===== src/rtl/pc_fetch_ctrl.sv =====
// pc_fetch_ctrl: instruction-fetch sequencer.
// Owns the program counter, issues instruction-memory requests, applies
// execute-stage redirects and honours decode back-pressure. A redirect that
// lands while a request is waiting for its acknowledge is parked in
// pending_pc until the memory completes the request. This keeps the request
// port stable.
//
// Optional feature: define PC_MISALIGN_TRAP_EN to reject redirect targets
// with non-zero bits [1:0]. A rejected redirect pulses Misalign_Fault and
// parks the sequencer in FAULT until an aligned redirect arrives. In the
// default build the low target bits are forced to zero, and Misalign_Fault
// stays low.
module pc_fetch_ctrl #(
  parameter int unsigned       DWIDTH       = 32,
  parameter logic [DWIDTH-1:0] RESET_VECTOR = '0
) (
  input  logic              Clk_Core,
  input  logic              Rst_Core_N,
  input  logic              Redirect_Valid,
  input  logic [DWIDTH-1:0] Redirect_Addr,
  input  logic              Stall,
  output logic              Imem_Req,
  output logic [DWIDTH-1:0] Imem_Addr,
  input  logic              Imem_Ack,
  input  logic [DWIDTH-1:0] Imem_Rdata,
  output logic              Instr_Valid,
  output logic [DWIDTH-1:0] Instr_Data,
  output logic [DWIDTH-1:0] Instr_PC,
  output logic [DWIDTH-1:0] Instr_PC_Off,
  output logic              Misalign_Fault
);

  localparam logic [1:0] S_IDLE  = 2'd0;
  localparam logic [1:0] S_FETCH = 2'd1;
  localparam logic [1:0] S_DRAIN = 2'd2;
  localparam logic [1:0] S_FAULT = 2'd3;

  localparam logic [DWIDTH-1:0] PC_STEP = DWIDTH'(4);

  logic [1:0]        state_q, state_d;
  logic [DWIDTH-1:0] pc_q, pc_d;
  logic [DWIDTH-1:0] pending_pc_q, pending_pc_d;
  logic              pending_bad_q, pending_bad_d;
  logic              valid_q, valid_d;
  logic [DWIDTH-1:0] data_q, data_d;
  logic [DWIDTH-1:0] ipc_q, ipc_d;
  logic [DWIDTH-1:0] ipc_off_q, ipc_off_d;
  logic              fault_q, fault_d;

  logic              imem_req;
  logic              handshake;
  logic [DWIDTH-1:0] pc_plus4;
  logic [DWIDTH-1:0] redir_addr;
  logic              redir_bad;

`ifdef PC_MISALIGN_TRAP_EN
  assign redir_addr = Redirect_Addr;
  assign redir_bad  = Redirect_Valid && (Redirect_Addr[1:0] != 2'b00);
`else
  // Targets are word aligned by construction; the low bits are ignored.
  logic unused_redir_lsb;
  assign unused_redir_lsb = ^Redirect_Addr[1:0];
  assign redir_addr       = {Redirect_Addr[DWIDTH-1:2], 2'b00};
  assign redir_bad        = 1'b0;
`endif

  // Sequential address wraps modulo 2^DWIDTH with no flag.
  assign pc_plus4  = pc_q + PC_STEP;
  assign handshake = imem_req && Imem_Ack;

  // Request generation: FETCH asks whenever decode can take a new word,
  // DRAIN holds the outstanding request until it is acknowledged.
  always_comb begin
    imem_req = 1'b0;
    case (state_q)
      S_FETCH: imem_req = !valid_q || !Stall;
      S_DRAIN: imem_req = 1'b1;
      default: imem_req = 1'b0;
    endcase
  end

  // Next-state logic: sequencing, redirects and output-register updates.
  always_comb begin
    state_d       = state_q;
    pc_d          = pc_q;
    pending_pc_d  = pending_pc_q;
    pending_bad_d = pending_bad_q;
    valid_d       = valid_q;
    data_d        = data_q;
    ipc_d         = ipc_q;
    ipc_off_d     = ipc_off_q;
    fault_d       = redir_bad;

    case (state_q)
      S_DRAIN: begin
        valid_d = 1'b0;
        // Newest redirect wins, including one arriving with the acknowledge.
        if (Redirect_Valid) begin
          pending_pc_d  = redir_addr;
          pending_bad_d = redir_bad;
        end
        if (Imem_Ack) begin
          pending_bad_d = 1'b0;
          if (Redirect_Valid ? redir_bad : pending_bad_q) begin
            state_d = S_FAULT;
          end else begin
            pc_d    = Redirect_Valid ? redir_addr : pending_pc_q;
            state_d = S_FETCH;
          end
        end
      end
      S_FAULT: begin
        if (Redirect_Valid && !redir_bad) begin
          pc_d    = redir_addr;
          state_d = S_FETCH;
        end
      end
      default: begin
        // IDLE falls through to FETCH after one cycle; it never requests.
        state_d = S_FETCH;
        if (Redirect_Valid) begin
          valid_d = 1'b0;
          if (imem_req && !Imem_Ack) begin
            pending_pc_d  = redir_addr;
            pending_bad_d = redir_bad;
            state_d       = S_DRAIN;
          end else if (redir_bad) begin
            state_d = S_FAULT;
          end else begin
            pc_d = redir_addr;
          end
        end else if (handshake) begin
          valid_d   = 1'b1;
          data_d    = Imem_Rdata;
          ipc_d     = pc_q;
          ipc_off_d = pc_plus4;
          pc_d      = pc_plus4;
        end else if (valid_q && !Stall) begin
          valid_d = 1'b0;
        end
      end
    endcase
  end

  // State registers; reset abandons any outstanding request.
  always_ff @(posedge Clk_Core or negedge Rst_Core_N) begin
    if (!Rst_Core_N) begin
      state_q       <= S_IDLE;
      pc_q          <= RESET_VECTOR;
      pending_pc_q  <= RESET_VECTOR;
      pending_bad_q <= 1'b0;
      valid_q       <= 1'b0;
      data_q        <= '0;
      ipc_q         <= '0;
      ipc_off_q     <= '0;
      fault_q       <= 1'b0;
    end else begin
      state_q       <= state_d;
      pc_q          <= pc_d;
      pending_pc_q  <= pending_pc_d;
      pending_bad_q <= pending_bad_d;
      valid_q       <= valid_d;
      data_q        <= data_d;
      ipc_q         <= ipc_d;
      ipc_off_q     <= ipc_off_d;
      fault_q       <= fault_d;
    end
  end

  // pc is not advanced while a request is outstanding, so it is the address.
  assign Imem_Req       = imem_req;
  assign Imem_Addr      = pc_q;
  assign Instr_Valid    = valid_q;
  assign Instr_Data     = data_q;
  assign Instr_PC       = ipc_q;
  assign Instr_PC_Off   = ipc_off_q;
  assign Misalign_Fault = fault_q;

endmodule


===== config.mk =====
export PLATFORM = ihp-sg13g2
export DESIGN_NAME = pc_fetch_ctrl
export DESIGN_NICKNAME = d
export VERILOG_FILES = /design/src/rtl/pc_fetch_ctrl.sv
export SDC_FILE = /design/constraint.sdc
export NUM_CORES = 1
export LEC_CHECK = 0
export BUFFER_PORTS_ARGS = -buffer_cell sg13g2_buf_2
export CELL_PAD_IN_SITES_DETAIL_PLACEMENT = 0
export CELL_PAD_IN_SITES_GLOBAL_PLACEMENT = 2
export CORE_ASPECT_RATIO = 1.5
export CORE_UTILIZATION = 37
export DETAILED_ROUTE_END_ITERATION = 12
export PLACE_DENSITY_LB_ADDON = 0.1
export SLEW_MARGIN = 40
export SYNTH_ARGS = -nofsm -noshare
export SYNTH_HDL_FRONTEND = slang
export SYNTH_SLANG_ARGS = --single-unit

===== constraint.sdc =====
create_clock -name Clk_Core -period 1.5 [get_ports Clk_Core]
set_input_delay 0.45 -clock Clk_Core [delete_from_list [all_inputs] [get_ports Clk_Core]]
set_output_delay 0.45 -clock Clk_Core [all_outputs]
set_load 0.05 [all_outputs]

# ---- After elaboration in Yosys (flattened, before gate mapping)
# Cells that the tools add are included.
dict set report totals {
  memories 0
  out_inout_bits 131
  elab_cells 63
  ff_bits 164
  ram_bits 0
  latch_bits 0
  rom_bits 0
  in_bits 69
}
dict set report op_classes {
  n_shift 0
  addsub 1
  div_mod_pow 0
  n_lt_le_gt_ge 0
  muxes 27
  n_eq_ne 7
  bitwise_logic 3
  n_mul 0
  reduce_logical 17
}
# operator count
set op_table {}
lappend op_table {{two-way mux 32 bit} 9}
lappend op_table {{case mux 32 bit (2 select lines)} 2}
lappend op_table {{adder 32 x 3 -> 32 bit, second input constant} 1}
lappend op_table {{two-way mux 2 bit} 5}
lappend op_table {{two-way mux 1 bit} 7}
lappend op_table {{inequality test 2 bit, second input constant} 3}
lappend op_table {{case mux 1 bit (2 select lines)} 3}
lappend op_table {{AND reduction 3 bit} 2}
lappend op_table {{AND reduction 5 bit} 1}
lappend op_table {{equality test 2 bit, second input constant} 2}
lappend op_table {{inequality test 4 x 2 -> 1 bit, second input constant} 1}
lappend op_table {{case mux 2 bit (2 select lines)} 1}
lappend op_table {{AND reduction 2 bit} 2}
lappend op_table {{nonzero test 2 bit} 2}
lappend op_table {{nonzero test 4 bit} 1}
lappend op_table {{logical AND 1 bit} 3}
lappend op_table {{logical NOT 1 bit} 3}
lappend op_table {{inverter 1 bit} 3}
lappend op_table {{nonzero test 3 bit} 1}
lappend op_table {{equality test 2 x 1 -> 1 bit, second input constant} 1}
lappend op_table {{OR reduction 2 bit} 1}
lappend op_table {{logical OR 1 bit} 1}

# ---- Logic depth before layout (Yosys ltp)
# Gate-level depths: netlist of run 1.
dict set report depth {
  word_depth 7
  depth_mapped 8
}

# ---- Worst setup path after synthesis of run 1
# Ideal clock, no wire load.
dict set report synth_timing {
  path_type {register -> register}
  startpoint {reg pc_q[11] (netlist: Imem_Addr[11])}
  endpoint {reg pc_q[29] (netlist: Imem_Addr[29])}
  arrival_time_ps 1373
  required_time_ps 1364
  setup_slack_ps -10
  stages_incl_launch_ff 8
  setup_time_ps 136
  path_cell_list {dfrbpq_1 buf_8 nand4_1 buf_4 nor4_2 nand4_1 a221oi_1 a221oi_1}
}
dict set report synth_via {
  elab_chain_cells 4
}
# element line
set synth_rtl {}
lappend synth_rtl {{start: declaration} 41} ;# logic [DWIDTH-1:0] pc_q, pc_d;
lappend synth_rtl {{start signal: assignment} 159} ;# pc_q <= pc_d;
lappend synth_rtl {{adder 32 x 3 -> 32 bit} 68} ;# assign pc_plus4 = pc_q + PC_STEP;
lappend synth_rtl {{two-way mux 32 bit} 132} ;# end else if (handshake) begin
lappend synth_rtl {{two-way mux 32 bit} 121} ;# if (Redirect_Valid) begin
lappend synth_rtl {{case mux 32 bit (2 select lines)} 94} ;# case (state_q)
# No other way between the ends. The select of a mux whose other input is x is not followed.
# A chain may end at the register's enable or synchronous reset.

# ---- Worst setup path after layout of run 1
dict set report layout_timing {
  startpoint {reg state_q[0]}
  endpoint {out Imem_Req}
}
dict set report layout_via {
  elab_chain_cells 2
}
# element line
set layout_rtl {}
lappend layout_rtl {{start: declaration} 40} ;# logic [1:0] state_q, state_d;
lappend layout_rtl {{start signal: assignment} 158} ;# state_q <= state_d;
lappend layout_rtl {{equality test 2 bit or equality test 2 x 1 -> 1 bit (tied branches)} 75} ;# case (state_q)
lappend layout_rtl {{case mux 1 bit (2 select lines) *} 75}
lappend layout_rtl {{end: declaration} 22} ;# output logic Imem_Req,
# Mark *: on every way between the ends. The rest lies on a longest branch, timed or not.

==> results.json, run 1 <==
{
  "run_status": "finished, violations left",
  "violated_checks": "fanout limit",
  "cts.reportedPaths.clkPinSlew_ns": 0.03,
  "metal3RoutedLength_mm": 16.9,
  "synth_sequential_area_ratio": 0.559,
  "hpwl_mm": 26.6,
  "filler_free_cell_count_of_the_finished_design": 1076,
  "multi_input_comb_area_um2": 5500,
  "rsz0062_at_grt": "true",
  "final_net_count": 1144,
  "power.ir.vdd_worst_mv": 16.1,
  "area_of_the_placeable_core_um2": 38000,
  "slowest_cell_on_crit_path": "dfrbpq_2",
  "post-route-period-util": 0.973,
  "fp-row-count": 63,
  "synthesis.instances": 720,
  "metal4_length_um": 374,
  "synthesis.area_um2": 14200,
  "initial_core_util": 0.374,
  "routed_via_density": 5.99,
  "worst-slew-pin-transition_ns": 0.253,
  "fanout_violations": 1,
  "post_route_cells_drive_above_1_share": 0.302,
  "die_extent_in_x_um": 195,
  "drt_first_pass_iters": 4,
  "floorplan.die.height_um": 275,
  "max-slew-margin-rel": 0.899,
  "dr.first_iter.drc_count": 217,
  "worstSetupStartpointType": "flip-flop",
  "tritoncts.num_buffers": 49,
  "cts_tree": "done",
  "post-route-drc-count": 0,
  "critical_path.cell_chain": "buf_8, nand2_2, o21ai_1, buf_2, buf_8",
  "finalCriticalPeriod_ns": 1.46,
  "syn2layout_area_growth_pct": 30.9,
  "metal2Wirelength_mm": 15.8,
  "max_stage_delay_ns": 0.20,
  "power_per_cell_area_nw_per_um2": 1080,
  "clock_tree.root_cell": "buf_8",
  "required_time_at_the_worst_slack_endpoint_ns": 1.05,
  "io_pins": 200,
  "htree_num_levels": 5,
  "syn_nets": 789,
  "antenna_found_initial": 0,
  "p_leak_nw": 1350,
  "clock-sinks": 162,
  "avg_synthesized_cell_area_um2": 19.7,
  "place.detailed.instances": 1008,
  "design_power_total_mw": 20.0,
  "synth_flop_cell": "dfrbpq_1",
  "timing.final.hold_violations": 0,
  "drt_wl_total_mm": 33.1,
  "fillerInstances": 2172,
  "setup_violation_total_in_the_final_timing_report": 0,
  "timing.setup.critical_path_class": "flip-flop to primary output",
  "worst_hold_path_type": "input pin to flip-flop",
  "first_pass_grt_wire_length_mm": 50.9,
  "clock_path_buffers": 3,
  "maxClockFrequency_ghz": 0.685,
  "drv_slew": 0,
  "maximum_fanout_count_along_the_critical_path": 4,
  "setup_total_negative_slack_ns": 0,
  "wl_per_cell_um": 30.8,
  "arrival_ns": 1.01,
  "taps": 0,
  "antenna_left": 0,
  "synth.ff_latch_count": 162,
  "num_vias": 6441,
  "finalWeightedCongestion": 0.561,
  "cap_violations": 0,
  "skew_ns": 0.00726,
  "grt_start_max_net_pins": 17,
  "global_route.overflow_total": 0,
  "regArea_um2": 7950,
  "buffer_ports.inserted": 196,
  "diodes": 0,
  "most_frequent_cell_on_the_critical_path": "buf_8",
  "area_enclosed_by_the_die_boundary_um2": 53600,
  "postLayoutCoreUtil": 0.489,
  "global_route.usage.total": 0.0832,
  "synth_warnings": 1,
  "synthDistinctLibCells": 31,
  "worst_skew_pair.late_latency_ns": 0.38,
  "first_global_vias": 7134,
  "end_kind": "primary output"
}
## synth_stat cells (4+ instances only)
master / n / share of area
dfrbpq_1: 162 / 0.56
mux2_1: 96 / 0.12
o21ai_1: 69 / 0.044
buf_1: 57 / 0.029
nand2_1: 57 / 0.029
a21oi_1: 30 / 0.019
nor2_1: 29 / 0.015
a21o_1: 26 / 0.023
a22oi_1: 24 / 0.018
nand3_1: 24 / 0.015
nand4_1: 21 / 0.016
xor2_1: 17 / 0.017
a221oi_1: 13 / 0.013
buf_2: 12 / 0.0077
xnor2_1: 12 / 0.012
inv_1: 10 / 0.0038
or2_1: 8 / 0.0051
buf_8: 7 / 0.012
nand2b_1: 7 / 0.0045
and2_1: 6 / 0.0038
nor2b_1: 6 / 0.0038
and3_1: 5 / 0.0045
nor3_1: 4 / 0.0026
## path summary, 6_finish.rpt
kind                                              from                      endpoint  slack, ns  cells after the start
max                             state_q[0]$_DFFE_PN0P_                      Imem_Req       0.04                      5
min                                     Imem_Rdata[31]    Instr_Data[31]$_DFFE_PN0P_       0.27                      2
max reg2reg                   Imem_Addr[6]$_DFFE_PN0P_     Imem_Addr[25]$_DFFE_PN0P_       0.12                      8
min reg2reg                Instr_PC_Off[2]$_DFFE_PN0P_   Instr_PC_Off[2]$_DFFE_PN0P_       0.28                      2
max in group asynchronous                   Rst_Core_N  Instr_PC_Off[10]$_DFFE_PN0P_       0.65                      3
min in group asynchronous                   Rst_Core_N     Imem_Addr[23]$_DFFE_PN0P_       0.37                      1
## per-stage QoR
step	worst slack (ns)	cell area (um2)	hold slack, ns
floorplan	0.00205	14200	0.255
global placement	-0.0447	16800	0.270
detailed placement	-0.0932	16800	0.273
CTS	0.00336	18500	0.237
global route	-0.0209	18600	0.225
finish	0.0399	18600	0.270
## per-layer routing
| metal | vias to the layer above | track usage | share of wire |
|---|---|---|---|
| Metal5 | - | 0 | 0 |
| Metal4 | 0 | 0 | 0.011 |
| Metal3 | 54 | 0.149 | 0.51 |
| Metal2 | 3000 | 0.187 | 0.48 |
| Metal1 | 3387 | - | - |
## timing repair
item / in CTS / in global routing
endpoints found under the setup margin: 1 / 42
resized for setup: 3 / 15
hold buffers: 0 / 0
pin swaps: 1 / 6
setup buffers: 11 / 7
## worst max-delay path, delay by kind of cell (launching register included)
| family | cells | cell delay (ns) |
|---|---|---|
| compound gates | 1 | 0.12 |
| buf+inv | 3 | 0.27 |
| flops | 1 | 0.20 |
| simple gates | 1 | 0.05 |
## area by class of cell
cell class / instances / area share
clock inverters: 2 / 0.000586
clock buffers: 50 / 0.0814
repair buffers: 381 / 0.191
tie cells: 1 / 0.000391
multi-input cells: 470 / 0.296
flip-flops and latches: 162 / 0.428
inverters: 10 / 0.00293
## report_power, final
group | total, mW | internal [mW] | switching, mW
Sequential | 8.95 | 8.30 | 0.656
Combinational | 6.44 | 2.18 | 4.26
Clock | 4.60 | 3.17 | 1.42
Total | 20.0 | 13.7 | 6.34
## placed cells by master, fill, tap and decap left out, types with 13 or more instances in the layout
cell / netlist / routed
a21o_1: 26 / 26
a21oi_1: 30 / 30
a221oi_1: 13 / 13
a22oi_1: 24 / 24
buf_1: 57 / 121
buf_16: 0 / 16
buf_2: 12 / 229
buf_4: 1 / 18
buf_8: 7 / 47
dfrbpq_1: 162 / 157
mux2_1: 96 / 96
nand2_1: 57 / 55
nand3_1: 24 / 24
nand4_1: 21 / 21
nor2_1: 29 / 29
o21ai_1: 69 / 69
xor2_1: 17 / 17
## cell families (layout without fill, tap and decap cells)
family / Yosys count / count (layout) / synth area share
flip-flops: 162 / 162 / 0.559
XOR/XNOR: 29 / 29 / 0.0297
multiplexers: 96 / 96 / 0.123
AND/OR/NAND/NOR: 183 / 183 / 0.116
other: 1 / 1 / 0.000511
AO/OA/AOI/OAI: 162 / 162 / 0.118
buffers and inverters: 87 / 443 / 0.0533
## sequential cells by signal, summed over array words and instances (netlist names)
| name | cells |
|---|---|
| Imem_Addr | 32 |
| state_q | 2 |
| Instr_Valid | 1 |
| pending_bad_q | 1 |
| Instr_PC | 32 |
| Instr_Data | 32 |
| Instr_PC_Off | 30 |
| pending_pc_q | 32 |
No activity file was read; power rests on OpenSTA's default activity.
==> run 2: changes to the inputs <==
--- a/config.mk
+++ b/config.mk
@@ -9,7 +9,7 @@
 export CELL_PAD_IN_SITES_DETAIL_PLACEMENT = 0
 export CELL_PAD_IN_SITES_GLOBAL_PLACEMENT = 2
 export CORE_ASPECT_RATIO = 1.5
-export CORE_UTILIZATION = 37
+export CORE_UTILIZATION = 40
 export DETAILED_ROUTE_END_ITERATION = 12
 export PLACE_DENSITY_LB_ADDON = 0.1
 export SLEW_MARGIN = 40
==> constraint.sdc (replaced) <==
create_clock -name Clk_Core -period 1.8 [get_ports Clk_Core]
set_input_delay 0.54 -clock Clk_Core [delete_from_list [all_inputs] [get_ports Clk_Core]]
set_output_delay 0.54 -clock Clk_Core [all_outputs]
set_load 0.05 [all_outputs]
==> run 2 against run 1 <==
The flow still finishes with violations (fanout limit); non-clock buffer count decreased by 43; critical path depth unchanged; flip-flop and latch count unchanged; sequential power decreased by 16%; sequential share of layout area increased by 1.4 points; worst hold slack got worse by 0.0017 ns; largest power group unchanged; highest routed layer unchanged.
==> results.json, run 2 (synthesis gave the netlist of run 1 again) <==
{
  "design_power_total_mw": 16.5,
  "hpwl_mm": 26.2,
  "p_leak_nw": 1180,
  "post_route_cells_drive_above_1_share": 0.270,
  "final_net_count": 1101,
  "fanout_violations": 1,
  "cts.reportedPaths.clkPinSlew_ns": 0.03,
  "layout.cells.most_common_list": "buf_2 (215), dfrbpq_1 (162), buf_1 (115), mux2_1 (96), o21ai_1 (69)",
  "instance_area_at_placement_um2": 16400,
  "worst_skew_pair.late_latency_ns": 0.37,
  "grt_start_max_net_pins": 17,
  "maximum_fanout_count_along_the_critical_path": 4,
  "crit_buf_inv": 2,
  "cap_violations": 0,
  "skew_ns": 0.00683,
  "clock_path_buffers": 3,
  "die_extent_in_x_um": 189,
  "timing.setup.critical_path_class": "input pin to primary output",
  "postcts_setup_bufs": 0,
  "dr.first_iter.drc_count": 275,
  "global_route.overflow_total": 0,
  "timing.final.ws_setup_ns": 0.155,
  "arrival_ns": 1.11,
  "placement.setup.worst_slack_ns": 0.0509,
  "required_time_at_the_worst_slack_endpoint_ns": 1.26,
  "buffer_ports.inserted": 196,
  "critical_path.cell_chain": "buf_2, nand2_1, nand2_1, o21ai_1, buf_2",
  "startpoint_of_the_worst_slack_reg_to_reg_timing_path": "Imem_Addr[6]$_DFFE_PN0P_",
  "wl_per_cell_um": 31.6,
  "setup_violation_total_in_the_final_timing_report": 0,
  "floorplan.die.height_um": 266,
  "run_status": "finished, violations left",
  "worst-slew-pin-transition_ns": 0.379,
  "io_pins": 200,
  "worst_hold_path_type": "flip-flop to flip-flop",
  "tritoncts.num_buffers": 49,
  "postLayoutCoreUtil": 0.517,
  "end_kind": "primary output",
  "slowest_cell_on_crit_path": "buf_2",
  "timing.final.hold_violations": 0,
  "drv_slew": 0,
  "fp-row-count": 60,
  "finalWeightedCongestion": 0.593,
  "power.ir.vdd_worst_mv": 7.78,
  "initial_core_util": 0.409,
  "global_route.usage.total": 0.0880,
  "post-route-drc-count": 0,
  "area_of_the_placeable_core_um2": 34700,
  "post-route-period-util": 0.914,
  "finish.instance_area_um2": 17900,
  "setup_total_negative_slack_ns": 0,
  "drt_wl_total_mm": 32.6,
  "diodes": 0,
  "final_common_cell": "buf_2",
  "critPathTopFamily": "buffers and inverters",
  "finalCriticalPeriod_ns": 1.65,
  "clock_tree.root_cell": "buf_8",
  "post_cts.resized_instances": 0,
  "violated_checks": "fanout limit",
  "taps": 0,
  "cts_tree": "done",
  "worstSetupStartpointType": "input pin",
  "maxClockFrequency_ghz": 0.608,
  "clock-sinks": 162,
  "num_vias": 6372,
  "max_stage_delay_ns": 0.19,
  "power_per_cell_area_nw_per_um2": 919,
  "hold_path.startpoint": "pending_pc_q[0]$_DFFE_PN0P_",
  "antenna_found_initial": 0,
  "routed_via_density": 6.17,
  "first_global_vias": 7081,
  "drt_first_pass_iters": 4,
  "htree_num_levels": 5,
  "cts.hold.buffers_added": 0,
  "antenna_left": 0,
  "area_enclosed_by_the_die_boundary_um2": 50200,
  "rsz0062_at_grt": "false",
  "syn2layout_area_growth_pct": 26.5,
  "worstSetupStartpoint": "Stall",
  "max-slew-margin-rel": 0.849,
  "first_pass_grt_wire_length_mm": 49.8
}
[run 2: path summary, 6_finish.rpt]
path | to | slack [ns] | depth (start not counted)
hold reg to reg | pending_pc_q[0]$_DFFE_PN0P_ | 0.27 | 1
setup / recovery | Imem_Req | 0.15 | 5
min in group asynchronous | pending_pc_q[22]$_DFFE_PN0P_ | 0.48 | 1
setup reg to reg | Instr_PC_Off[29]$_DFFE_PN0P_ | 0.27 | 6
max in group asynchronous | Imem_Addr[5]$_DFFE_PN0P_ | 0.81 | 3
hold / removal | pending_pc_q[0]$_DFFE_PN0P_ | 0.27 | 1
[run 2: final cells by class]
type,instances,area (um2)
repair buffers,338,2950
clock inverters,2,10.9
fillers,1948,16800
multi-input cells,470,5490
tie cells,1,7.26
inverters,10,54.4
flip-flops and latches,162,7940
clock buffers,49,1500
[run 2: report_power, final]
group / internal [mW] / switching, mW / total (mW)
combinational: 1.68 / 3.47 / 5.15
clock: 2.64 / 1.19 / 3.82
sequential: 6.91 / 0.602 / 7.51
total: 11.2 / 5.26 / 16.5
[run 2: metrics by stage]
step | hold WS, ns | cells
after floorplan | 0.255 | 720
final | 0.269 | 1032
after detailed placement | 0.267 | 981
after global placement | 0.270 | 981
after global routing | 0.293 | 1032
after CTS | 0.274 | 1032
[run 2: per-layer routing]
layer	routed length, um	vias to the layer above	track usage
Metal1	-	3297	-
Metal2	14900	2984	0.200
Metal3	16800	91	0.156
Metal4	874	0	0
Metal5	0	-	0
